### src/rtl/clock_pkg.sv
// Shared encodings and defaults for the clock set controller.
// Holds the mode/state enum and the TIMEOUT_TICKS default.
package clock_pkg;

  localparam int unsigned TIMEOUT_TICKS_DEF = 30;

  typedef enum logic [1:0] {
    ST_RUN      = 2'b00,
    ST_SET_HOUR = 2'b01,
    ST_SET_MIN  = 2'b10,
    ST_BAD      = 2'b11
  } state_e;

endpackage

### src/rtl/clock_set_timeout.sv
// Idle counter for the set modes: counts ticks, flags timeout.
// Ports: clk, reset, clear, tick, limit[7:0] in; expired out.
module clock_set_timeout (
  input  logic       clk,
  input  logic       reset,
  input  logic       clear,
  input  logic       tick,
  input  logic [7:0] limit,
  output logic       expired
);

  logic [7:0] cnt_q, cnt_d;

  always_comb begin
    cnt_d = cnt_q;
    if (clear) begin
      cnt_d = 8'd0;
    end else if (tick) begin
      cnt_d = cnt_q + 8'd1;
    end
  end

  always_ff @(posedge clk or posedge reset) begin
    if (reset) begin
      cnt_q <= 8'd0;
    end else begin
      cnt_q <= cnt_d;
    end
  end

  // Fires on the tick that would take the count past limit.
  assign expired = tick & (cnt_q == limit);

endmodule

### src/rtl/clock_set_ctrl.sv
// Mode FSM and counter enable decode for a settable HH:MM:SS clock.
// In: clk, reset, tick_1hz, btn_mode, btn_inc, sec_max, min_max.
// Out: sec_en, min_en, hr_en, sec_clr, mode[1:0], blink_hr, blink_min.
// Option: CLOCK_SET_BLINK_EN adds a 1 Hz blink phase to the blink outputs.
module clock_set_ctrl
  import clock_pkg::*;
#(
  parameter int unsigned TIMEOUT_TICKS = TIMEOUT_TICKS_DEF
) (
  input  logic       clk,
  input  logic       reset,
  input  logic       tick_1hz,
  input  logic       btn_mode,
  input  logic       btn_inc,
  input  logic       sec_max,
  input  logic       min_max,
  output logic       sec_en,
  output logic       min_en,
  output logic       hr_en,
  output logic       sec_clr,
  output logic [1:0] mode,
  output logic       blink_hr,
  output logic       blink_min
);

  state_e state_q, state_d;
  logic   sec_clr_q, sec_clr_d;
  logic   expired;
  logic   idle_clr;
  logic   in_set;

  localparam logic [7:0] LIMIT = 8'(TIMEOUT_TICKS - 1);

  assign in_set = (state_q == ST_SET_HOUR) | (state_q == ST_SET_MIN);

  always_comb begin
    state_d = state_q;
    case (state_q)
      ST_RUN: begin
        if (btn_mode) state_d = ST_SET_HOUR;
      end
      ST_SET_HOUR: begin
        // Timeout wins over a same-cycle btn_mode: no double advance.
        if (expired)       state_d = ST_RUN;
        else if (btn_mode) state_d = ST_SET_MIN;
      end
      ST_SET_MIN: begin
        if (expired | btn_mode) state_d = ST_RUN;
      end
      default: state_d = ST_RUN;
    endcase
  end

  assign sec_clr_d = (state_q == ST_SET_MIN) & (state_d == ST_RUN);
  assign idle_clr  = ~in_set | btn_inc | (state_d != state_q);

  always_ff @(posedge clk or posedge reset) begin
    if (reset) begin
      state_q   <= ST_RUN;
      sec_clr_q <= 1'b0;
    end else begin
      state_q   <= state_d;
      sec_clr_q <= sec_clr_d;
    end
  end

  clock_set_timeout u_timeout (
    .clk     (clk),
    .reset   (reset),
    .clear   (idle_clr),
    .tick    (tick_1hz & in_set),
    .limit   (LIMIT),
    .expired (expired)
  );

  // Zero-latency enables so the counters move on the same edge.
  always_comb begin
    sec_en = 1'b0;
    min_en = 1'b0;
    hr_en  = 1'b0;
    if (!reset) begin
      case (state_q)
        ST_RUN: begin
          sec_en = tick_1hz;
          min_en = tick_1hz & sec_max;
          hr_en  = tick_1hz & sec_max & min_max;
        end
        ST_SET_HOUR: hr_en  = btn_inc & ~btn_mode;
        ST_SET_MIN:  min_en = btn_inc & ~btn_mode;
        default: ;
      endcase
    end
  end

  assign sec_clr = sec_clr_q;
  assign mode    = state_q;

`ifdef CLOCK_SET_BLINK_EN
  logic phase_q, phase_d;

  always_comb begin
    phase_d = phase_q;
    if (state_d != state_q) begin
      phase_d = 1'b0;
    end else if (in_set & tick_1hz) begin
      phase_d = ~phase_q;
    end
  end

  always_ff @(posedge clk or posedge reset) begin
    if (reset) begin
      phase_q <= 1'b0;
    end else begin
      phase_q <= phase_d;
    end
  end

  assign blink_hr  = (state_q == ST_SET_HOUR) & phase_q;
  assign blink_min = (state_q == ST_SET_MIN) & phase_q;
`else
  assign blink_hr  = (state_q == ST_SET_HOUR);
  assign blink_min = (state_q == ST_SET_MIN);
`endif

endmodule

### config.mk
export PLATFORM = ihp-sg13g2
export DESIGN_NAME = clock_set_ctrl
export DESIGN_NICKNAME = d
export VERILOG_FILES = /design/src/rtl/clock_pkg.sv /design/src/rtl/clock_set_timeout.sv /design/src/rtl/clock_set_ctrl.sv
export SDC_FILE = /design/constraint.sdc
export NUM_CORES = 1
export LEC_CHECK = 0
export CAP_MARGIN = 0
export CELL_PAD_IN_SITES_DETAIL_PLACEMENT = 0
export CELL_PAD_IN_SITES_GLOBAL_PLACEMENT = 1
export CORE_AREA = 18 18 81 84
export DETAILED_ROUTE_END_ITERATION = 7
export DIE_AREA = 0 0 99 102
export DONT_BUFFER_PORTS = 1
export PLACE_DENSITY_LB_ADDON = 0.1
export SYNTH_ARGS = -nofsm -noshare
export SYNTH_HDL_FRONTEND = slang
export SYNTH_HIERARCHICAL = 1
export SYNTH_SLANG_ARGS = --single-unit
### constraint.sdc
create_clock -name clk -period 2.68 [get_ports clk]
set_input_delay 0.134 -clock clk [delete_from_list [all_inputs] [get_ports clk]]
set_output_delay 0.134 -clock clk [all_outputs]
set_load 0.005 [all_outputs]
# Yosys cells after proc, flatten, opt, wreduce, memory -nomap -nowiden

Index checks and enable logic that the tools add are counted.

Bits of input ports: 7
Logic and storage cells: 36
Output and inout port bits: 8
Register bits: 11

Add/sub/neg operators: 1
Reduce and logical (&&, ||, !) cells: 3
Equal/unequal tests: 4
Bitwise operators: 12
Multiplexer cells: 13

Operators by type and width:

| kind                                           | number |
|---|---|
| 2-to-1 mux 8 bit                               | 2 |
| adder 8 x 1 -> 8 bit (second input constant)   | 1 |
| == test 8 x 5 -> 1 bit (second input constant) | 1 |
| 2-to-1 mux 2 bit                               | 4 |
| AND 1 bit                                      | 6 |
| case mux 2 bit (3 select lines)                | 1 |
| logical NOT 2 bit                              | 2 |
| 2-to-1 mux 1 bit                               | 4 |
| bitwise OR 1 bit                               | 4 |
| case mux 1 bit (2 select lines)                | 2 |
| == test 2 x 1 -> 1 bit (second input constant) | 1 |
| == test 2 bit (second input constant)          | 1 |
| inequality test 2 bit                          | 1 |
| NOT 1 bit                                      | 2 |
| nonzero test 2 bit                             | 1 |

# Logic depth before layout (Yosys ltp)

Gate-level depths: netlist of run 1.

Word-level depth: 10
Mapped depth: 7
Gate-level depth less buffers: 7

# Cells and area by module

The synthesis of run 1 kept the hierarchy.

By module, submodules not included:

| module            | seq. area each (µm²) | cells each | instances | area an instance (µm²) |
|---|---|---|---|---|
| clock_set_timeout | 391.9                | 48         | 1         | 832.8 |
| clock_set_ctrl    | 147.0                | 28         | 1         | 370.1 |

# Least setup slack after synthesis of run 1

OpenSTA, ideal clock, no wires.

Kind: reg2reg
From: reg state_q[0], in the netlist mode[0]
To: reg u_timeout.cnt_q[4]
Buffers on the path: 0
Arrival: 1.043 ns
Slack: 1.504 ns
Stages on the path, launching flop included: 8
Period minus slack after synthesis: 1.176 ns
Required time: 2.547 ns
Library setup time: 0.133 ns
Path through: dfrbpq_1 nor2b_2 or2_1 and2_1 and4_1 nor2_1 nand3b_1 a21oi_1

Longest elaborated chain between the ends: 10
Elaborated cells on any way between the ends: 18
Those cells by class: 3 x eq/ne; 6 x mux; 7 x bitwise; 2 x reduce/logical

RTL lines:

| what                                                   | RTL line                | source |
|---|---|---|
| from (decl)                                            | clock_set_ctrl.sv:26    | `state_e state_q, state_d;` |
| from (signal assigned)                                 | clock_set_ctrl.sv:62    | `state_q <= state_d;` |
| == test 2 x 1 -> 1 bit *                               | --                      |  |
| net blink_hr                                           | clock_set_ctrl.sv:22    | `output logic blink_hr,` |
| bitwise OR 1 bit *                                     | clock_set_ctrl.sv:34    | `assign in_set = (state_q == ST_SET_HOUR) \| (state_q == ST_SET_MIN);` |
| AND 1 bit *                                            | clock_set_ctrl.sv:71    | `.tick (tick_1hz & in_set),` |
| AND 1 bit *                                            | clock_set_timeout.sv:32 | `assign expired = tick & (cnt_q == limit);` |
| net expired                                            | clock_set_ctrl.sv:28    | `logic expired;` |
| bitwise OR 1 bit                                       | clock_set_ctrl.sv:48    | `if (expired \| btn_mode) state_d = ST_RUN;` |
| 2-to-1 mux 2 bit                                       | clock_set_ctrl.sv:48    |  |
| case mux 2 bit (3 select lines) *                      | clock_set_ctrl.sv:38    | `case (state_q)` |
| inequality test 2 bit *                                | clock_set_ctrl.sv:55    | `assign idle_clr = ~in_set \| btn_inc \| (state_d != state_q);` |
| bitwise OR 1 bit *                                     | clock_set_ctrl.sv:55    |  |
| net idle_clr                                           | clock_set_ctrl.sv:29    | `logic idle_clr;` |
| 2-to-1 mux 8 bit or nonzero test 2 bit (tied branches) | --                      |  |
| to (signal assigned)                                   | clock_set_timeout.sv:27 | `cnt_q <= cnt_d;` |
| to (decl)                                              | clock_set_timeout.sv:12 | `logic [7:0] cnt_q, cnt_d;` |

The timed path passes the listed nets; every way through them passes the cells marked *.
A chain may end at the register's enable or synchronous reset.

# Worst setup path after layout of run 1

From: reg state_q[0], in the netlist mode[0]
To: reg u_timeout.cnt_q[6]

Longest elaborated chain between the ends: 10
Elaborated cells on any way between the ends: 18
Those cells by class: 3 x eq/ne; 6 x mux; 7 x bitwise; 2 x reduce/logical

RTL lines:

| what                                                   | RTL line |
|---|---|
| == test 2 x 1 -> 1 bit *                               | -- |
| net blink_hr                                           | clock_set_ctrl.sv:22 |
| bitwise OR 1 bit                                       | clock_set_ctrl.sv:34 |
| AND 1 bit                                              | clock_set_ctrl.sv:71 |
| AND 1 bit                                              | clock_set_timeout.sv:32 |
| bitwise OR 1 bit                                       | clock_set_ctrl.sv:48 |
| 2-to-1 mux 2 bit                                       | clock_set_ctrl.sv:48 |
| case mux 2 bit (3 select lines)                        | clock_set_ctrl.sv:38 |
| inequality test 2 bit                                  | clock_set_ctrl.sv:55 |
| bitwise OR 1 bit                                       | clock_set_ctrl.sv:55 |
| 2-to-1 mux 8 bit or nonzero test 2 bit (tied branches) | -- |

Marks and branches as above.

==> impl_metrics.json, run 1 <==
{
  "reg2reg_setup_slack_ns": 1.22,
  "worst-endpoint-required_ns": 2.71,
  "avgRoutedWirePerCell_um": 23.64,
  "rows": 17,
  "io_buffers": 0,
  "insertion_delay_ns": 0.16,
  "firstDrtPassIters": 4,
  "area_growth_pct": 5.731,
  "synth_xor_area_frac": 0.1448,
  "startpoint_type": "flip-flop",
  "finalHoldViolCount": 0,
  "dpl.hpwl_mm": 1.648,
  "antenna_found_initial": 0,
  "yosys.area_share.simple": 0.2775,
  "clockBufferDepth": 2,
  "drv_fanout": 0,
  "synth-compound-area-share": 0.09198,
  "core_area_um2": 4010,
  "synth_seq_area_share": 0.4480,
  "drive_above_1_share": 0.05814,
  "hp-class": "in2reg",
  "drt_iter0_markers": 25,
  "cts_setup_buffers": 0,
  "slew_headroom": 0.8582,
  "crit_start": "mode[0]$_DFF_PP0_",
  "wl_metal3_um": 907,
  "finClkSkew_ns": 0.001570,
  "gp_congestion": 0.5100,
  "wl_metal4_um": 5,
  "clock-root-buffer": "buf_2",
  "ios": 15,
  "r2r_start": "mode[0]$_DFF_PP0_",
  "ys_types": 24,
  "yosysWarnings": 4,
  "clk_pin_slew_ns": 0.06,
  "r2r_end": "u_timeout/cnt_q[6]$_DFFE_PP0P_",
  "ir_drop_uv": 1788,
  "period_needed_ns": 1.461,
  "final_nets": 94,
  "finalSetupViolCount": 0,
  "cts_tree": "done",
  "fin_area_um2": 1272,
  "muxShareOfSynthArea": 0,
  "crit_slowest_cell": "dfrbpq_1",
  "critPathArrivalTime_ns": 1.49,
  "maxSlewViolCount": 0,
  "route.vias.total": 493,
  "syn_area_per_cell_um2": 15.83,
  "finalCritPeriodShare": 0.5452,
  "hold_end": "mode[1]$_DFF_PP0_",
  "routed_via_density": 5.733,
  "status": "completed",
  "clock_sinks": 11,
  "finalSetupTns_ns": 0,
  "drv_cap": 0,
  "die_h_um": 102,
  "drc": 0,
  "dieArea_um2": 10100,
  "end_kind": "flip-flop",
  "worstRegToRegCells": 7,
  "syn_inst": 76,
  "antenna_cells": 0,
  "path_cells": "nor2b_2, or2_1, and2_1, nand4_1, buf_1, or3_1, a21oi_1",
  "initial_core_util": 0.3000,
  "cts_buffers": 3,
  "ys_ff_latch": 11,
  "synth_area_um2": 1203,
  "p_leak_nw": 173.4,
  "cellPowerDensity_nw_per_um2": 312.1,
  "min_from": "btn_mode",
  "path_delay_family": "simple AND/OR/NAND/NOR gates",
  "grt_first_pass_wirelength_mm": 3.297,
  "overflow": 0,
  "grt_max_degree": 9,
  "fmax_ghz": 0.6844,
  "critPathMaxFanout": 8,
  "crit_buf_inv": 1,
  "postCtsHoldBufs": 0,
  "critical-path-max-stage-delay_ns": 0.27,
  "wl_metal2_mm": 1.120,
  "post_cts_resized": 0,
  "nFillCells": 270,
  "worst_slew_pin_slew_ns": 0.3556,
  "drt-total-wl_mm": 2.033,
  "holdPathStages": 2,
  "ctsHtreeMaxLevel": 1,
  "antenna_left": 0,
  "track_usage": 0.03077,
  "taps": 0,
  "place_area_um2": 1239,
  "die_w_um": 99,
  "grt_pass1_vias": 518,
  "crit_type": "reg2reg",
  "grt_setup_unrepaired": "no",
  "synth_comb_area_leader": "simple AND/OR/NAND/NOR gates"
}
==> flip-flops by register name, summed over array words and instances, names as in the netlist <==
| name | flops |
|---|---|
| u_timeout/cnt_q | 8 |
| mode | 2 |
| sec_clr | 1 |
==> cells by family (layout without fill, tap and decap cells) <==
logic type | Yosys count | in the layout
AO/OA/AOI/OAI | 12 | 12
XOR/XNOR | 12 | 12
buffers and inverters | 4 | 8
flip-flops | 11 | 11
other | 2 | 8
AND/OR/NAND/NOR | 35 | 35
==> layout make-up <==
| type | count | area (µm²) | area share |
|---|---|---|---|
| Inverter | 3 | 16.33 | 0.01284 |
| Clock inverter | 1 | 5.443 | 0.004280 |
| Timing Repair Buffer | 1 | 7.258 | 0.005706 |
| Clock buffer | 3 | 27.22 | 0.02140 |
| Multi-Input combinational cell | 59 | 618.7 | 0.4864 |
| Tie cell | 8 | 58.06 | 0.04565 |
| Sequential cell | 11 | 538.9 | 0.4237 |
==> layer usage <==
| layer | share of wire | track usage |
|---|---|---|
| Metal4 | 0.0025 | 0 |
| Metal2 | 0.55 | 0.07851 |
| Metal5 | 0 | 0 |
| Metal3 | 0.45 | 0.04757 |
==> layout by cell type, fill, tap and decap left out <==
cell type / Yosys / final
a21oi_1: 6 / 6
a22oi_1: 1 / 1
and2_1: 1 / 1
and3_1: 1 / 1
and4_1: 1 / 1
buf_1: 0 / 1
buf_2: 0 / 3
dfrbpq_1: 11 / 11
inv_1: 3 / 4
nand2_1: 4 / 4
nand3_1: 4 / 4
nand3b_1: 1 / 1
nand4_1: 2 / 2
nor2_1: 9 / 9
nor2b_1: 3 / 3
nor2b_2: 2 / 2
nor3_1: 1 / 1
nor4_1: 1 / 1
o21ai_1: 5 / 5
or2_1: 1 / 1
or3_1: 4 / 4
tiehi: 1 / 4
tielo: 1 / 4
xnor2_1: 3 / 3
xor2_1: 9 / 9
==> worst register-to-register path: stages (launching register included) <==
cell and delay [ns]:
dfrbpq_1 0.27, nor2b_2 0.19, or2_1 0.11, and2_1 0.15
nand4_1 0.18, buf_1 0.18, or3_1 0.17, a21oi_1 0.07
==> synth_stat cells, drive strengths merged <==
library cell	instances	area, µm²
dfrbpq	11	538.9
nand2	4	29.03
nor2b	5	52.62
nand4	2	21.77
xor2	9	130.6
nor2	9	65.32
inv	3	16.33
xnor2	3	43.55
tielo	1	7.258
and3	1	12.70
nor3	1	9.072
and2	1	9.072
tiehi	1	7.258
nand3	4	36.29
or3	4	50.80
or2	1	9.072
buf	1	14.52
a22oi	1	10.85
and4	1	14.52
a21oi	6	54.43
nand3b	1	12.70
nor4	1	10.89
o21ai	5	45.36
==> worst max-delay path by stage <==
stage | endpoint | slack, ns | depth (start not counted)
after floorplan | u_timeout/cnt_q[4]$_DFFE_PP0P_ | 1.50 | 7
after global placement | u_timeout/cnt_q[5]$_DFFE_PP0P_ | 1.24 | 7
after detailed placement | u_timeout/cnt_q[5]$_DFFE_PP0P_ | 1.21 | 7
after CTS | u_timeout/cnt_q[5]$_DFFE_PP0P_ | 1.18 | 7
after global routing | u_timeout/cnt_q[6]$_DFFE_PP0P_ | 1.02 | 7
final | u_timeout/cnt_q[6]$_DFFE_PP0P_ | 1.22 | 7
==> per-stage QoR <==
step	util	total power, mW	hold slack [ns]	worst slack, ns	instances
after detailed placement	0.3091	0.3456	0.2974	1.209	82
after CTS	0.3172	0.4016	0.1149	1.184	86
after global routing	0.3172	0.4179	0.1274	1.018	86
after floorplan	-	0.3238	0.2624	1.504	82
final	0.3172	0.3969	0.1261	1.219	86
after global placement	0.3091	0.3463	0.3008	1.237	82
==> power breakdown <==
group	total, mW	switching [mW]	internal, mW
logic	0.0758	0.0428	0.0329
clock network	0.0578	0.0341	0.0235
registers	0.263	0.0180	0.245
total	0.397	0.0950	0.302
Power figures use the tool's default switching activity.
==> inputs of run 2 (changes only) <==
ABC_AREA = 1   (was not set)
clock period = 1.35 ns   (was 2.68 ns; I/O delays follow)
==> run 2 against run 1 <==
Compared with the run above:
- the run now ends with negative setup slack unresolved
- first-iteration DRC count rose to 2.7 times the previous value
- cell count grew 99%
- utilization is 17 points higher
- die area is the same
- via count rose by 59%
- sequential power rose by 94%
- clock skew increased by 0.0088 ns
- power increased to 2.5 times the previous value
- register-to-register slack got worse by 1.4 ns
- design area is 54% higher
- critical path depth up 12
==> impl_metrics.json, run 2 <==
{
  "grt_use_metal2": 0.1265,
  "layout_commonest_cell": "buf_1",
  "dieArea_um2": 10100,
  "rows": 17,
  "critPathMaxFanout": 4,
  "die_w_um": 99,
  "clk_pin_slew_ns": 0.07,
  "syn_inst": 96,
  "finClkSkew_ns": 0.01041,
  "antenna_cells": 0,
  "wl_metal4_um": 134,
  "wl_metal3_mm": 1.067,
  "cts_tree": "done",
  "cellPowerDensity_nw_per_um2": 508.8,
  "finalSetupViolCount": 8,
  "antenna_left": 0,
  "track_usage": 0.04683,
  "ctsHtreeMaxLevel": 1,
  "crit_type": "reg2reg",
  "worst-endpoint-required_ns": 1.41,
  "yosysWarnings": 4,
  "syn_area_per_cell_um2": 13.44,
  "die_h_um": 102,
  "route.vias.total": 785,
  "core_area_um2": 4010,
  "taps": 0,
  "setup_ws_ns": -0.2205,
  "clock_sinks": 11,
  "wl_metal2_mm": 1.740,
  "dpl.hpwl_mm": 2.024,
  "synth_seq_area_share": 0.4177,
  "ir_drop_uv": 8505,
  "period_needed_ns": 1.571,
  "status": "complete, but fails checks",
  "grt_first_pass_wirelength_mm": 5.148,
  "largest_register_ffs": 8,
  "grt_setup_unrepaired": "yes",
  "ys_types": 24,
  "slew_headroom": 0.9076,
  "finalCritPeriodShare": 1.163,
  "cts_buffers": 3,
  "whs_ns": 0.04070,
  "grt_pass1_vias": 864,
  "hp-class": "in2reg",
  "avgRoutedWirePerCell_um": 17.21,
  "gp_congestion": 0.5382,
  "gr-usage-metal4": 0.006582,
  "use_metal3": 0.06169,
  "overflow": 0,
  "clockBufferDepth": 2,
  "critPathArrivalTime_ns": 1.63,
  "drv_fanout": 0,
  "initial_core_util": 0.3217,
  "yosys-top-cells-area": "dfrbpq_1, nor2_1, inv_1",
  "antenna_found_initial": 0,
  "drv_cap": 0,
  "drt-total-wl_mm": 2.943,
  "routed_via_density": 4.591,
  "nFillCells": 265,
  "firstDrtPassIters": 4,
  "startpoint_type": "flip-flop",
  "synth_area_um2": 1290,
  "grt_max_degree": 9,
  "drc": 0,
  "worst_slew_pin_slew_ns": 0.2316,
  "reg2reg_setup_slack_ns": -0.22,
  "yosys.area.top_type": "dfrbpq_1",
  "fmax_ghz": 0.6367,
  "drt_iter0_markers": 67,
  "ys_ff_latch": 11,
  "area_growth_pct": 51.48,
  "insertion_delay_ns": 0.17,
  "end_kind": "flip-flop",
  "yosys_most_used_dff": "dfrbpq_1",
  "clock-root-buffer": "buf_2",
  "mostFrequentLayoutCells": "buf_1, inv_1, buf_2",
  "synth_top_area_frac": 0.4177,
  "finalHoldViolCount": 0,
  "drive_above_1_share": 0.2690,
  "p_leak_nw": 134.1,
  "io_buffers": 0,
  "final_nets": 179,
  "violations": "negative setup slack",
  "maxSlewViolCount": 0,
  "regMostFlops": "u_timeout/cnt_q",
  "ios": 15,
  "synth_commonest_cells": "inv_1, nor2_1, dfrbpq_1, nor3_1, o21ai_1",
  "busiest_layer": "Metal2",
  "pre_cts_ws_ns": -0.2977
}
-- run 2: repair_timing --
action / CTS / global route
hold buffers: 0 / 1
setup buffers: 44 / 5
hold endpoints to repair: 0 / 1
endpoints found under the setup margin: 8 / 10
pin swaps: 4 / 12
resized for setup: 7 / 19
-- run 2: logic make-up (layout without fill, tap and decap cells) --
| group | after synthesis | in the layout | share of synthesized area |
|---|---|---|---|
| flops | 11 | 11 | 0.4177 |
| simple gates | 54 | 54 | 0.3896 |
| compound gates | 11 | 11 | 0.08158 |
| other cells | 2 | 13 | 0.01125 |
| xor+xnor | 2 | 2 | 0.02250 |
| buf+inv | 16 | 80 | 0.07736 |
-- run 2: area by class of cell --
| class | count | area (µm²) | area share |
|---|---|---|---|
| tie | 13 | 94.35 | 0.04828 |
| multi-input combinational | 67 | 704.0 | 0.3603 |
| timing repair buffer | 60 | 477.2 | 0.2442 |
| clock inverter | 1 | 5.443 | 0.002786 |
| sequential | 11 | 542.5 | 0.2776 |
| clock buffer | 3 | 27.22 | 0.01393 |
| inverter | 16 | 103.4 | 0.05292 |
-- run 2: where the power goes --
group,internal (mW),switching [mW]
Clock,0.0467,0.0675
Combinational,0.175,0.195
Sequential,0.490,0.0192
Total,0.712,0.282
-- run 2: through the flow --
step           total power [mW]  utilization  setup TNS (ns)  cell area (µm²)  instances
2_1_floorplan            0.6531            -          -1.014             1377        107
3_3_place_gp             0.7333       0.3923          -1.388             1573        134
3_5_place_dp             0.7340       0.3923          -1.679             1573        134
4_1_cts                  0.9624       0.4846          -1.570             1943        181
5_1_grt                   1.058       0.4873          -3.318             1954        171
6_report                 0.9943       0.4873          -1.481             1954        171
-- run 2: worst paths after layout --
path	startpoint	end	cells after the start
setup / recovery	mode[1]$_DFF_PP0_	u_timeout/cnt_q[7]$_DFFE_PP0P_	19
hold / removal	btn_mode	mode[1]$_DFF_PP0_	2
setup reg to reg	mode[1]$_DFF_PP0_	u_timeout/cnt_q[7]$_DFFE_PP0P_	19
hold reg to reg	u_timeout/cnt_q[4]$_DFFE_PP0P_	u_timeout/cnt_q[4]$_DFFE_PP0P_	3
max in group asynchronous	reset	u_timeout/cnt_q[0]$_DFFE_PP0P_	1
min in group asynchronous	reset	mode[1]$_DFF_PP0_	1
-- run 2: per-layer routing --
metal / vias up / share of wire
Metal1: 454 / -
Metal2: 310 / 0.59
Metal3: 21 / 0.36
Metal4: 0 / 0.046
Metal5: - / 0
-- run 2: critical path: stages (launching register included) --
cell      delay, ns
dfrbpq_2       0.21
inv_4          0.03
nor2_2         0.06
inv_2          0.04
a21oi_2        0.07
o21ai_1        0.07
nor3_2         0.11
nand3_1        0.10
nor2b_2        0.10
nor2_2         0.06
inv_2          0.04
nor2_2         0.03
o21ai_1        0.07
nor2_2         0.09
nor2_2         0.06
nand2_2        0.05
nor2b_2        0.09
nand2_2        0.07
nand2b_2       0.03
nor2b_2        0.09
==> inputs of run 3 (changes only) <==
ABC_AREA = not set   (was 1)
==> run 3 against run 2 <==
Compared with the run above:
- routed wire length fell by 32%
- design area fell by 33%
- cell count fell by 47%
- sequential share of layout area rose by 13 points
- highest routed layer unchanged
- the run now ends clean
- flip-flop and latch count did not move
==> impl_metrics.json, run 3 (synthesis gave the netlist of run 1 again) <==
{
  "route.vias.total": 517,
  "postCtsHoldBufs": 0,
  "antenna_found_initial": 0,
  "hp-class": "in2reg",
  "io_buffers": 0,
  "drc": 0,
  "cellPowerDensity_nw_per_um2": 615.3,
  "period_needed_ns": 1.239,
  "holdPathStages": 2,
  "cts_tree": "done",
  "avgRoutedWirePerCell_um": 21.91,
  "crit_type": "reg2reg",
  "firstDrtPassIters": 4,
  "overflow": 0,
  "die_h_um": 102,
  "track_usage": 0.03139,
  "dp_cells": 87,
  "largest_register_ffs": 8,
  "critPathMaxFanout": 8,
  "clk_pin_slew_ns": 0.06,
  "initial_core_util": 0.3000,
  "finalSetupViolCount": 0,
  "layout_commonest_cell": "dfrbpq_1",
  "min_from": "btn_mode",
  "clockBufferDepth": 2,
  "gp_congestion": 0.5092,
  "end_kind": "flip-flop",
  "die_w_um": 99,
  "worst-endpoint-required_ns": 1.39,
  "drv_fanout": 0,
  "finalCritPeriodShare": 0.9178,
  "power_mw": 0.8094,
  "startpoint_type": "flip-flop",
  "regMostFlops": "u_timeout/cnt_q",
  "grt_first_pass_wirelength_mm": 3.405,
  "clock_sinks": 11,
  "routed_via_density": 5.681,
  "antenna_cells": 0,
  "maxSlewViolCount": 0,
  "final_cells": 91,
  "insertion_delay_ns": 0.16,
  "dieArea_um2": 10100,
  "cts_buffers": 3,
  "dpl.hpwl_mm": 1.639,
  "finalSetupTns_ns": 0,
  "area_growth_pct": 9.351,
  "clock-root-buffer": "buf_2",
  "worst_slew_pin_slew_ns": 0.2373,
  "ir_drop_uv": 2161,
  "finalHoldViolCount": 0,
  "reg2reg_setup_slack_ns": 0.11,
  "grt_max_degree": 9,
  "mostFrequentLayoutCells": "dfrbpq_1, xor2_1, nor2_1",
  "cts_setup_buffers": 0,
  "ios": 15,
  "rows": 17,
  "core_area_um2": 4010,
  "taps": 0,
  "drive_above_1_share": 0.08791,
  "p_leak_nw": 169.4,
  "ctsHtreeMaxLevel": 1,
  "worstRegToRegCells": 7,
  "status": "completed",
  "r2r_start": "mode[1]$_DFF_PP0_",
  "r2r_end": "u_timeout/cnt_q[6]$_DFFE_PP0P_",
  "drt_iter0_markers": 7,
  "hold_end": "mode[1]$_DFF_PP0_",
  "drv_cap": 0,
  "final_nets": 99,
  "finClkSkew_ns": 0.0005282,
  "slew_headroom": 0.9053,
  "antenna_left": 0,
  "grt_setup_unrepaired": "no",
  "fmax_ghz": 0.8070,
  "grt_pass1_vias": 542,
  "drt-total-wl_mm": 1.994,
  "critPathArrivalTime_ns": 1.28
}
-- run 3: cell types whose count changed in the layout (fill, tap and decap cells not counted), moves of 3 or more --
cell     change
or3_1        +4
nand2_2      -4
a21oi_1      +4
xnor2_1      +3
nor2_2      -10
nor3_2       -6
tielo        -3
xor2_1       +7
buf_1       -45
inv_2        -3
buf_2        -7
inv_1        -8
-- run 3: worst max-delay path, cell delays in order (launching register included) --
cell and delay, ns:
dfrbpq_1 0.23, nor2b_2 0.13, or2_1 0.09, and2_1 0.14, nand4_1 0.15, buf_2 0.15, or3_1 0.15, a21oi_1 0.07
-- run 3: per-layer routing --
layer / GRT usage / wire [µm] / up-vias
Metal2: 0.07945 / 1061 / 220
Metal4: 0 / 10 / 0
Metal5: 0 / 0 / -
Metal1: - / - / 291
Metal3: 0.04905 / 921 / 6
-- run 3: layout make-up --
cell class	count	area [µm²]
sequential	11	538.9
multi-input combinational	59	622.3
inverter	3	16.33
clock inverter	1	5.443
timing repair buffer	6	47.17
tie	8	58.06
fill	277	2694
clock buffer	3	27.22
-- run 3: what timing repair did --
item	4_1_cts	5_1_grt
endpoints found under the hold margin	0	0
resized for setup	0	2
setup endpoints to repair	0	8
-- run 3: report_power, final --
| group | internal (mW) | switching (mW) | total [mW] |
|---|---|---|---|
| Sequential | 0.487 | 0.0196 | 0.507 |
| Combinational | 0.0850 | 0.104 | 0.189 |
| Clock | 0.0466 | 0.0667 | 0.113 |
| Total | 0.619 | 0.191 | 0.809 |
-- run 3: worst max-delay path by stage --
stage,from,to,cells past startpoint,slack [ns]
6_report,mode[1]$_DFF_PP0_,u_timeout/cnt_q[6]$_DFFE_PP0P_,7,0.11
5_1_grt,mode[1]$_DFF_PP0_,u_timeout/cnt_q[6]$_DFFE_PP0P_,7,0.006
4_1_cts,mode[1]$_DFF_PP0_,u_timeout/cnt_q[6]$_DFFE_PP0P_,7,0.05
3_5_place_dp,mode[1]$_DFF_PP0_,u_timeout/cnt_q[5]$_DFFE_PP0P_,7,0.07
3_3_place_gp,mode[1]$_DFF_PP0_,u_timeout/cnt_q[4]$_DFFE_PP0P_,7,0.1
2_1_floorplan,mode[0]$_DFF_PP0_,u_timeout/cnt_q[4]$_DFFE_PP0P_,7,0.17
-- run 3: per-stage QoR --
step                cell area, µm²  setup WS, ns  hold slack (ns)  utilization
detailed placement            1277       0.07498           0.1677       0.3186
floorplan                     1246        0.1744           0.1599            -
finish                        1315        0.1109          0.03074       0.3281
global placement              1277       0.09986           0.1691       0.3186
CTS                           1310       0.04687          0.02355       0.3267
global route                  1315      0.005541          0.02558       0.3281
